### config.mk
export PLATFORM = asap7
export DESIGN_NAME = alu_sort_sequencer
export DESIGN_NICKNAME = d
export VERILOG_FILES = /design/src/rtl/alu_sort_sequencer.sv
export SDC_FILE = /design/constraint.sdc
export NUM_CORES = 1
export LEC_CHECK = 0
export ABC_AREA = 1
export BUFFER_PORTS_ARGS = -buffer_cell BUFx4_ASAP7_75t_R
export CAP_MARGIN = 25
export CORE_UTILIZATION = 61
export CORNER = TC
export CTS_BUF_LIST = BUFx4_ASAP7_75t_R
export CTS_CLUSTER_SIZE = 30
export DETAILED_ROUTE_END_ITERATION = 10
export PLACE_DENSITY = 0.95
export SETUP_SLACK_MARGIN = 15.0
export SYNTH_ARGS = -nofsm -noshare
export SYNTH_HDL_FRONTEND = slang
export SYNTH_SLANG_ARGS = --single-unit
### constraint.sdc
# times in ps, capacitances in fF
create_clock -name clk -period 780 [get_ports clk]
set_clock_uncertainty 20 [all_clocks]
set_input_delay 156 -clock clk [delete_from_list [all_inputs] [get_ports clk]]
set_output_delay 156 -clock clk [all_outputs]
set_load 2 [all_outputs]
### src/rtl/alu_sort_sequencer.sv
// Sequencer for the SORT extension: bubble-sorts an N-entry buffer of 32-bit words
// in ascending unsigned order by driving the EX-stage ALU's min/max operations.
module alu_sort_sequencer #(
  parameter int N     = 4,
  parameter int IDX_W = 2
) (
  input  logic             clk,
  input  logic             rst,
  input  logic             start,
  input  logic             load_en,
  input  logic [IDX_W-1:0] load_idx,
  input  logic [31:0]      load_data,
  input  logic [IDX_W-1:0] rd_idx,
  output logic [31:0]      rd_data,
  output logic [3:0]       alu_cmd,
  output logic [31:0]      alu_val1,
  output logic [31:0]      alu_val2,
  input  logic [31:0]      alu_result,
  output logic             busy,
  output logic             done
);

  localparam logic [3:0] CMD_NOP = 4'b0000;
  localparam logic [3:0] CMD_MIN = 4'b1110;
  localparam logic [3:0] CMD_MAX = 4'b1111;

  // Last pass index; one extra bit keeps the N-2-p subtraction from wrapping.
  localparam logic [IDX_W:0] LAST_P = (IDX_W + 1)'(N - 2);

  typedef enum logic [1:0] {
    IDLE,
    MIN,
    MAX,
    DONE
  } state_t;

  state_t             state_reg, state_next;
  logic [IDX_W-1:0]   p_reg, p_next;
  logic [IDX_W-1:0]   i_reg, i_next;
  logic [31:0]        min_r_reg, min_r_next;
  logic [31:0]        mem_reg  [N];
  logic [31:0]        mem_next [N];

  logic [IDX_W-1:0]   i_plus1;
  logic [IDX_W:0]     i_limit;

  assign i_plus1 = i_reg + 1'b1;
  assign i_limit = LAST_P - {1'b0, p_reg};

  always_ff @(posedge clk) begin
    if (rst) begin
      state_reg <= IDLE;
      p_reg     <= '0;
      i_reg     <= '0;
      min_r_reg <= '0;
      for (int k = 0; k < N; k++) begin
        mem_reg[k] <= '0;
      end
    end else begin
      state_reg <= state_next;
      p_reg     <= p_next;
      i_reg     <= i_next;
      min_r_reg <= min_r_next;
      for (int k = 0; k < N; k++) begin
        mem_reg[k] <= mem_next[k];
      end
    end
  end

  // Next-state and pass/index sequencing.
  always_comb begin
    state_next = state_reg;
    p_next     = p_reg;
    i_next     = i_reg;
    min_r_next = min_r_reg;
    case (state_reg)
      IDLE: begin
        if (start) begin
          state_next = MIN;
          p_next     = '0;
          i_next     = '0;
        end
      end
      MIN: begin
        min_r_next = alu_result;
        state_next = MAX;
      end
      MAX: begin
        if ({1'b0, i_reg} < i_limit) begin
          i_next     = i_plus1;
          state_next = MIN;
        end else if ({1'b0, p_reg} < LAST_P) begin
          p_next     = p_reg + 1'b1;
          i_next     = '0;
          state_next = MIN;
        end else begin
          state_next = DONE;
        end
      end
      DONE: begin
        state_next = IDLE;
      end
      default: begin
        state_next = IDLE;
      end
    endcase
  end

  // Buffer writes: software loads only in IDLE; the exchange lands in MAX.
  always_comb begin
    for (int k = 0; k < N; k++) begin
      mem_next[k] = mem_reg[k];
      if (state_reg == IDLE && load_en && load_idx == IDX_W'(k)) begin
        mem_next[k] = load_data;
      end
      if (state_reg == MAX && i_reg == IDX_W'(k)) begin
        mem_next[k] = min_r_reg;
      end
      if (state_reg == MAX && i_plus1 == IDX_W'(k)) begin
        mem_next[k] = alu_result;
      end
    end
  end

  // Outputs decode from registered state only; alu_result never reaches a port.
  always_comb begin
    alu_cmd  = CMD_NOP;
    alu_val1 = '0;
    alu_val2 = '0;
    busy     = 1'b0;
    done     = 1'b0;
    case (state_reg)
      MIN: begin
        alu_cmd  = CMD_MIN;
        alu_val1 = mem_reg[i_reg];
        alu_val2 = mem_reg[i_plus1];
        busy     = 1'b1;
      end
      MAX: begin
        alu_cmd  = CMD_MAX;
        alu_val1 = mem_reg[i_reg];
        alu_val2 = mem_reg[i_plus1];
        busy     = 1'b1;
      end
      DONE: begin
        done = 1'b1;
      end
      default: begin
        alu_cmd = CMD_NOP;
      end
    endcase
  end

  assign rd_data = mem_reg[rd_idx];

endmodule

==> metrics.md, run 1 <==
| Metric | Value |
|---|---|
| Slowest-stage cell, CP | INVx2 |
| Top cells by area, synth | DFFHQNx1, AO21x1, NAND2x1 |
| Hold endpoint | mem_reg[1][23] |
| List of most frequent post-synthesis cells | AO21x1, NAND2x1, OAI21x1 |
| # nets final | 2078 |
| Worst Setup Start Kind | input port |
| Io pins | 174 |
| # rows | 69 |
| Routed WL | about 6000 microns |
| Most instantiated library cell after synthesis | AO21x1 |
| Vias in the first global route | 16.5k |
| RR Startpoint | state_reg[1] |
| Post-route ant nets | 0 |
| Slew margin rel. | between 7 and 8% |
| Vias per std cell | 8.47 |
| Combinational Power Share | between 20% and 30% |
| Required time of the critical path | 604 ps |
| CORE AREA | roughly 350 sq um |
| Crit-path max FO | 65 |
| GRT Residual Overflow | 0 |
| Layout Area Growth over Synthesis | 6.37% |
| Worst setup margin | around 100 ps |
| Root buf cell | BUFx4 |
| Unique masters post-synth | 24 |
| Min-Delay Startpoint | mem_reg[1][23] |
| Final Hold Fails | 0 |
| Reg2reg path depth | 8 |
| Final cell count without fillers | ~2.2k |
| Die footprint | 437 sq um |
| Asr flop ratio synth | 0% |
| Sequential area share after synthesis | 22.5% |
| PostCTS Resize Cnt | 0 |
| First-pass GRT wire length | 9060 microns |
| Timing startpoint of the critical path | rd_idx[0] |
| Antenna Cells | 0 |
| Worst-Margin Slew | approximately 300 ps |
| RSZ-0062 raised after global routing | no |
| Crit path largest cell delay | 115 ps |
| Placed wire-length estimate | 3920 microns |
| Compound-cell area share of the yosys netlist | 37.6% |
| Max reg flops | around 130 |
| Mean Syn Cell Area | about 0.11 sq um |
| Pwr/cell area | 2730 nW/um^2 |
| Clock Latency Late Sink | 80 ps |
| XOR/XNOR share of the synthesized area | less than 1% |
| CP Cell Sequence | BUFx4 -> INVx2 -> AO21x1 -> AO21x1 -> NAND2x1 -> BUFx4 |
| Post-Syn Instances | 1956 |
| Critical path type | in2out |
| Flops & latches, synth | 168 |
| CP Capture Type | output port |
| Die W | 20.9 microns |
| CTS HTree Levels | 4 |
| P_int | 405 uW |
| Post-synth top area cell | DFFHQNx1 |
| Worst VDD drop | 1260 uV |
| Tot GR Track Use | 16.5% |
| Num CTS Buffers | 17 |
| Worst Hold Class | reg2reg |
| Drt pass-1 iters | 6 |
| Worst path arrival time | about 500 ps |
| CTS tree | done |
| Vias | 18.3k |
| Area of the multi-input gates | around 150 sq um |
| Sequential power share | 46.2% |
| Maximum buffer depth of the clock tree | 2 |
| Inst Count DP | ~2.1k |
| Layout fillers | 1700 |
| Hold-fix buffers, CTS | 0 |
| Max-slew violations | 0 |
| Post-layout power | 633 uW |
| Synthesized Nets | 2028 |
| Ys Warns | 1 |
| Post-synth top flop | DFFHQNx1 |
| Max cap viols | 0 |
| Largest family of logic cells by synthesized area | compound AO/OA/AOI/OAI gates |
| Post-detailed-route wirelength per cell | 2.79 microns |
| Hold Crit Depth | 3 |
| Setup Viol. Count Final | 0 |
| Residual DRC | 0 |
| Post-synthesis adder-cell area fraction | 0% |
| DP Worst Slack | 129 ps |
| Switch Pwr | 228 uW |
| Clock Sinks | 168 |
| Sw frac | 36.0% |
| IO Port Bufs | 173 |
| Worst reg2reg setup slack | between 200 and 250 ps |
| Worst reg2reg endpoint | mem_reg[0][27] |
| Mapped cell area | ~220 sq um |
| Fmax achieved | 1480 MHz |
| Final Critical Period | 677 ps |
| Period utilization | 86.8% |
| Reg area | 49.0 sq um |
| Fin util | 66.0% |
| CTS clk-pin slew, worst paths | approximately 29 ps |
| Setup repair bufs after CTS | 0 |
| Layout cell share with drive strength beyond 1 | between 10% and 20% |
| Largest net degree at the start of global routing | 70 |
| Status | finished clean |
| Simple-gate share of the synthesized area | between 20% and 30% |
| Initial DRC count | about 420 |
| Leak | between 200 and 250 nW |
| Chip height | roughly 21 microns |
| Synth top area share | 22.5% |
| Starting Density | just over 60% |
| Setup TNS | 0 ps |
| Placer Congestion | 0.600 |
| Clock network fraction of design power | 24.1% |
-- routing by layer --
metal | share of wire [%] | track usage (%) | vias up | routed length, microns
M1 | - | - | 6607 | -
M2 | 31 | 37.5 | 9436 | 1850
M3 | 47 | 32.9 | 1961 | 2850
M4 | 18 | 5.22 | 262 | 1060
M5 | 4.3 | 4.73 | 0 | 261
M6 | 0 | 0 | 0 | 0
M7 | 0 | 0 | - | 0
-- through the flow --
stage,hold WS [ps],cell area (sq um)
floorplan,53.8,218
global placement,56.5,228
detailed placement,57.1,229
CTS,57.3,232
global route,61.9,232
finish,56.9,232
-- logic make-up (layout without fill, tap and decap cells) --
kind of cell / count (synthesis) / count (layout)
compound gates: 787 / 787
simple gates: 630 / 630
buf+inv: 369 / 432
flops: 168 / 168
xor+xnor: 2 / 2
-- layout make-up --
| class | count | share of cell area, % |
|---|---|---|
| inverters | 200 | 3.85 |
| clock inverters | 11 | 0.403 |
| multi-input cells | 1419 | 63.2 |
| repair buffers | 200 | 8.77 |
| flip-flops and latches | 168 | 21.2 |
| well taps | 138 | 1.74 |
| clock buffers | 21 | 0.925 |
-- worst max-delay path, delay by kind of cell --
family / cells / cell delay, ps
buffers and inverters: 3 / 206
AOI/OAI and AO/OA: 2 / 79
and+or+nand+nor: 1 / 18
-- power by group through the flow --
| stage | registers (mW) | logic (mW) | clock network, mW |
|---|---|---|---|
| finish | 0.292 | 0.188 | 0.153 |
| global placement | 0.302 | 0.183 | 0 |
| CTS | 0.292 | 0.186 | 0.150 |
| detailed placement | 0.303 | 0.186 | 0 |
| floorplan | 0.298 | 0.147 | 0 |
| global route | 0.293 | 0.194 | 0.158 |
-- layout by cell type, fill, tap and decap left out, drive strengths merged, types with 16 or more instances in the layout --
master  netlist  layout
AO22         64      64
NAND3       104     104
NOR2        136     136
INV         200     211
AO21        337     337
BUF         169     221
AOI21       115     115
DFFHQN      168     168
OAI21       196     196
AND3         29      29
AND2         16      16
NAND2       333     333
OA21         74      74
-- worst max path at each step --
stage	to	cells after the start	slack (ps)
2_1_floorplan	rd_data[10]	5	326
3_3_place_gp	rd_data[0]	6	134
3_5_place_dp	rd_data[0]	6	129
4_1_cts	alu_val2[0]	8	112
5_1_grt	alu_val2[17]	6	97
6_report	rd_data[0]	6	103
No activity file was read; power rests on OpenSTA's default activity.
==> inputs of run 2 (changes only) <==
--- a/config.mk
+++ b/config.mk
@@ -8,6 +8,7 @@
 export ABC_AREA = 1
 export BUFFER_PORTS_ARGS = -buffer_cell BUFx4_ASAP7_75t_R
 export CAP_MARGIN = 25
+export CORE_ASPECT_RATIO = 0.8
 export CORE_UTILIZATION = 61
 export CORNER = TC
 export CTS_BUF_LIST = BUFx4_ASAP7_75t_R
==> run 2 against run 1 <==
  * Final cell count down 0.74%
  * Setup slack gained 12 ps
  * Via count increased by 0.25%
  * First-iteration DRC count increased by 7.3%
  * Register-to-register slack got worse by 8 ps
  * Critical path type is now reg2out
  * Critical endpoint is now alu_cmd[0]
==> metrics.md, run 2 (synthesis gave the netlist of run 1 again) <==
| Metric | Value |
|---|---|
| Layout cell share with drive strength beyond 1 | 17.1% (about the same) |
| Crit-path max FO | 52 (-20%) |
| Max-slew violations | 0 (unchanged) |
| # rows | 62 (-10%) |
| Clock Latency Late Sink | 79 ps (about the same) |
| Fmax achieved | 1500 MHz (+1.8%) |
| Drt pass-1 iters | 4 (-2) |
| Vias | 18.3k (+0.25%) |
| CTS HTree Levels | 4 (unchanged) |
| Period utilization | 85.3% (-1.5 points) |
| Leak | 210 nW (-0.11%) |
| Post-route ant nets | 0 (unchanged) |
| Layout Area Growth over Synthesis | 6.08% |
| Num CTS Buffers | 17 (unchanged) |
| Starting Density | 61.8% (-0.25 points) |
| RSZ-0062 raised after global routing | no |
| CP Capture Type | output port |
| Status | finished clean |
| Bufs and invs on worst path | 3 (unchanged) |
| Routed WL | 5950 microns (-1.2%) |
| Worst VDD drop | 1290 uV (+2.6%) |
| Pwr/cell area | 2700 nW/um^2 (-1.3%) |
| Max reg flops | 128 (unchanged) |
| Slowest-stage cell, CP | NOR2x1 |
| Chip height | 18.9 microns (-9.5%) |
| Vias in the first global route | 16.9k (+2.4%) |
| Crit path largest cell delay | 118 ps (+3 ps) |
| Setup Viol. Count Final | 0 (unchanged) |
| CTS clk-pin slew, worst paths | 30 ps (about the same) |
| Final Hold Fails | 0 (unchanged) |
| Commonest non-fill, non-tap cell in the layout | AO21x1 |
| Slew margin rel. | 8.36% (+1.2 points) |
| Placer Congestion | 0.588 (-2.0%) |
| Root buf cell | BUFx4 |
| PostCTS Resize Cnt | 0 (unchanged) |
| Crit-path leading delay family | buffers and inverters |
| Hold-fix buffers, CTS | 0 (unchanged) |
| Die footprint | 437 sq um (+0.11%) |
| Placed wire-length estimate | 3830 microns (-2.3%) |
| Tot GR Track Use | 16.2% (-0.31 points) |
| Clock Sinks | 168 (unchanged) |
| Worst Hold Class | reg2reg |
| Max cap viols | 0 (unchanged) |
| CTS tree | done |
| # nets final | 2077 (-0.048%) |
| Required time of the critical path | 604 ps (about the same) |
| GRT Residual Overflow | 0 (unchanged) |
| CP Cell Sequence | INVx2 -> NOR2x1 -> BUFx3 -> BUFx4 |
| GR peak layer | M2 |
| Worst path arrival time | 489 ps (-12 ps) |
| Residual DRC | 0 (unchanged) |
| Fin util | 65.5% (-0.45 points) |
| Setup TNS | 0 ps (unchanged) |
| Routing usage on M4 | 6.35% (+1.1 points) |
| Maximum buffer depth of the clock tree | 2 (unchanged) |
| GR Util M3 | 32.4% (-0.49 points) |
| Post-layout power | 623 uW (-1.5%) |
| Antenna Cells | 0 (unchanged) |
| First-pass GRT wire length | 9050 microns (-0.17%) |
| Worst-Margin Slew | 293 ps (-3.70 ps) |
| Vias per std cell | 8.55 (+1.0%) |
| IO Port Bufs | 173 (unchanged) |
| Worst Setup Start Kind | flop |
| Initial DRC count | 453 (+7.3%) |
| Critical path type | reg2out |
| M2 GRT Util | 36.1% (-1.4 points) |
| Most frequent cells in the layout | AO21x1, NAND2x1, OAI21x1, BUFx4, INVx1 |
| Setup repair bufs after CTS | 0 (unchanged) |
| Final Critical Period | 665 ps (-11.8 ps) |
| Post-detailed-route wirelength per cell | 2.78 microns (-0.47%) |
| Io pins | 174 (unchanged) |
| Die W | 23.1 microns (+11%) |
| Largest net degree at the start of global routing | 84 (+20%) |
| CORE AREA | 353 sq um (+0.41%) |
run 2: cell types whose count changed in the layout (fill, tap and decap cells not counted), sizes merged:
cell  previous run  this run
BUF            221       219
run 2: worst register-to-register path: stages, from the launching register on:
cell	delay, ps
DFFHQNx1	88
INVx3	27
NAND2x2	17
BUFx3	90
NOR2x2	129
BUFx10	80
NAND2x1	55
NAND3x1	15
OAI21x1	13
run 2: stage by stage:
step / hold WS [ps] / setup slack [ps] / cell area (sq um) / cells
2_1_floorplan: 53.8 / 326 / 218 / 1956
3_3_place_gp: 56.8 / 178 / 228 / 2109
3_5_place_dp: 57.9 / 169 / 228 / 2110
4_1_cts: 58.0 / 132 / 231 / 2141
5_1_grt: 61.8 / 106 / 231 / 2141
6_report: 58.4 / 115 / 231 / 2141
run 2: layout make-up:
class	instances	area [sq um]
flip-flops and latches	168	49.0
multi-input cells	1419	146
inverters	200	8.95
well taps	124	3.62
fillers	1631	122
clock buffers	20	2.04
repair buffers	199	20.3
clock inverters	11	0.744
run 2: power breakdown:
part           internal (mW)  switching, mW  total [mW]  leakage, nW
sequential             0.274         0.0181       0.292         37.4
combinational         0.0760          0.112       0.188          170
clock                 0.0504         0.0932       0.144         3.13
run 2: worst paths after layout:
check | startpoint | to | slack (ps) | cells past startpoint
max | state_reg[0] | alu_cmd[0] | 115 | 4
min | mem_reg[1][0] | mem_reg[1][0] | 58 | 3
min reg2reg | mem_reg[1][0] | mem_reg[1][0] | 58 | 3
max reg2reg | state_reg[1] | mem_reg[1][29] | 230 | 8
run 2: routing by layer:
metal  routed length (microns)  part of all wire, %  vias to the layer above
M1                           -                    -                     6604
M2                        1710                   29                     9486
M3                        2860                   48                     1974
M4                        1160                   20                      238
M5                         210                  3.5                       10
M6                           6                 0.10                        0
M7                           0                    0                        -
==> inputs of run 3 (changes only) <==
--- a/config.mk
+++ b/config.mk
@@ -8,10 +8,8 @@
 export ABC_AREA = 1
 export BUFFER_PORTS_ARGS = -buffer_cell BUFx4_ASAP7_75t_R
 export CAP_MARGIN = 25
-export CORE_ASPECT_RATIO = 0.8
 export CORE_UTILIZATION = 61
 export CORNER = TC
-export CTS_BUF_LIST = BUFx4_ASAP7_75t_R
 export CTS_CLUSTER_SIZE = 30
 export DETAILED_ROUTE_END_ITERATION = 10
 export PLACE_DENSITY = 0.95
==> run 3 against run 2 <==
  * Core utilization rose by 1.0 points
  * Register-to-register slack improved by 5 ps
  * First-iteration DRC count fell by 24%
  * Final cell count rose by 0.75%
  * Sequential share of layout area fell by 0.25 points
  * Critical path depth rose by 2
  * Sequential power barely moved
  * Global-route usage rose by 0.43 points
  * Total power rose by 14%
  * Flip-flop and latch count did not move
  * Cell area rose by 1.2%
  * Largest power group unchanged
==> metrics.md, run 3 (synthesis gave the netlist of run 1 again) <==
| Metric | Value |
|---|---|
| Hold Crit Depth | 3 (unchanged) |
| Vias per std cell | 8.50 (-0.64%) |
| GRT Residual Overflow | 0 (unchanged) |
| Routed WL | 6090 microns (+2.4%) |
| Placer Congestion | 0.600 (+2.1%) |
| Worst-Margin Slew | 290 ps (-3.15 ps) |
| Leak | 214 nW (+1.9%) |
| IO Port Bufs | 173 (unchanged) |
| Die footprint | 437 sq um (-0.11%) |
| Worst reg2reg setup slack | 235 ps (+5 ps) |
| Antenna Cells | 0 (unchanged) |
| Sequential power share | 41.5% (-5.3 points) |
| Initial DRC count | 346 (-24%) |
| Status | finished clean |
| Worst VDD drop | 1550 uV (+20%) |
| Post-route ant nets | 0 (unchanged) |
| Worst Hold Class | reg2reg |
| Slowest-stage cell, CP | DFFHQNx2 |
| Most frequent cells in the layout | AO21x1, NAND2x1, OAI21x1, INVx1, BUFx4 |
| Num CTS Buffers | 17 (unchanged) |
| Required time of the critical path | 604 ps (about the same) |
| Critical path type | reg2out |
| Combinational Power Share | 26.6% (-3.5 points) |
| Layout Area Growth over Synthesis | 7.32% |
| Worst path arrival time | 504 ps (+14 ps) |
| Period utilization | 87.1% (+1.8 points) |
| Fmax achieved | 1470 MHz (-2.1%) |
| Worst reg2reg endpoint | mem_reg[0][20] |
| Chip height | 20.9 microns (+11%) |
| Largest net degree at the start of global routing | 70 (-17%) |
| Slew margin rel. | 9.34% (+0.98 points) |
| PostCTS Resize Cnt | 0 (unchanged) |
| Root buf cell | BUFx4 |
| Vias in the first global route | 16.5k (-2.2%) |
| Timing startpoint of the critical path | i_reg[1] |
| Clock network fraction of design power | 31.9% (+8.9 points) |
| Switch Pwr | 236 uW (+5.8%) |
| CP Capture Type | output port |
| Max-slew violations | 0 (unchanged) |
| Crit-path leading delay family | buffers and inverters |
| Tot GR Track Use | 16.6% (+0.43 points) |
| Post-detailed-route wirelength per cell | 2.82 microns (+1.7%) |
| Setup Viol. Count Final | 0 (unchanged) |
| Drt pass-1 iters | 6 (+2) |
| Sw frac | 33.3% (-2.5 points) |
| Min-Delay Startpoint | mem_reg[1][23] |
| RSZ-0062 raised after global routing | no |
| CP Cell Sequence | INVx2 -> NAND2x1 -> INVx2 -> AO22x1 -> OA21x2 -> BUFx4 |
| CTS HTree Levels | 4 (unchanged) |
| CORE AREA | 351 sq um (-0.41%) |
| WHS | 57.4 ps (-1.01 ps) |
| Vias | 18.3k (+0.10%) |
| Crit path largest cell delay | 114 ps (-4 ps) |
| Die W | 20.9 microns (-9.6%) |
| Layout cell share with drive strength beyond 1 | 17.1% (about the same) |
| CTS clk-pin slew, worst paths | 19 ps (-12 ps) |
| Final Hold Fails | 0 (unchanged) |
| Maximum buffer depth of the clock tree | 2 (unchanged) |
| Clock Latency Late Sink | 89 ps (+9 ps) |
| Setup TNS | 0 ps (unchanged) |
| Max cap viols | 0 (unchanged) |
| Hold-fix buffers, CTS | 0 (unchanged) |
| Hold endpoint | mem_reg[1][23] |
| Crit-path max FO | 63 (+21%) |
| First-pass GRT wire length | 9120 microns (+0.83%) |
| Placed wire-length estimate | 3920 microns (+2.4%) |
| Max reg flops | 128 (unchanged) |
| CP most frequent cell | INVx2 |
| Reg2reg path depth | 7 (-1) |
| Setup repair bufs after CTS | 0 (unchanged) |
| Pwr/cell area | 3030 nW/um^2 (+12%) |
| Bufs and invs on worst path | 3 (unchanged) |
| # nets final | 2078 (+0.048%) |
| P_int | 473 uW (+18%) |
| # rows | 69 (+11%) |
| Final Critical Period | 680 ps (+14.3 ps) |
| Starting Density | 62.0% (+0.25 points) |
| Residual DRC | 0 (unchanged) |
| Commonest non-fill, non-tap cell in the layout | AO21x1 |
| CTS tree | done |
| Io pins | 174 (unchanged) |
| Layout fillers | 1668 (+2.3%) |
| RR Startpoint | i_reg[1] |
| Clock Sinks | 168 (unchanged) |
| Worst Setup Start Kind | flop |
run 3: through the flow:
stage / instances / utilization (%) / setup WS, ps / instance area (sq um) / power, mW
2_1_floorplan: 1956 / - / 326 / 218 / 0.446
3_3_place_gp: 2124 / 65.1 / 134 / 228 / 0.485
3_5_place_dp: 2125 / 65.1 / 129 / 229 / 0.488
4_1_cts: 2157 / 66.6 / 107 / 234 / 0.703
5_1_grt: 2157 / 66.6 / 92.3 / 234 / 0.720
6_report: 2157 / 66.6 / 100 / 234 / 0.709
run 3: worst min-delay path, stage by stage (launching register included):
cell	delay (ps)
DFFHQNx1	58
INVx1	12
NAND2x1	14
OAI21x1	8
run 3: final cells by class:
cell class              count  area, sq um  area share (%)
repair buffers            200         20.3            8.69
well taps                 138         4.02            1.72
clock inverters             8        0.729           0.312
clock buffers              24         4.42            1.89
flip-flops and latches    168         49.0            21.0
inverters                 200         8.92            3.82
multi-input cells        1419          146            62.6
run 3: layer usage:
metal	track usage [%]	wire length [microns]
M4	5.99	1100
M2	37.1	1840
M6	0	2
M3	33.1	2870
M7	0	0
M5	4.73	271
run 3: worst max-delay path by stage:
stage                        end  cells after the start
floorplan            rd_data[10]                      5
global placement      rd_data[0]                      6
detailed placement    rd_data[0]                      6
CTS                  alu_val2[0]                      8
global route        alu_val2[20]                      6
finish              alu_val2[17]                      6
run 3: power by group through the flow:
stage / clock (mW) / sequential, mW / combinational (mW)
global route: 0.231 / 0.295 / 0.194
CTS: 0.223 / 0.294 / 0.186
detailed placement: 0 / 0.303 / 0.186
global placement: 0 / 0.302 / 0.183
finish: 0.226 / 0.294 / 0.188
floorplan: 0 / 0.298 / 0.147
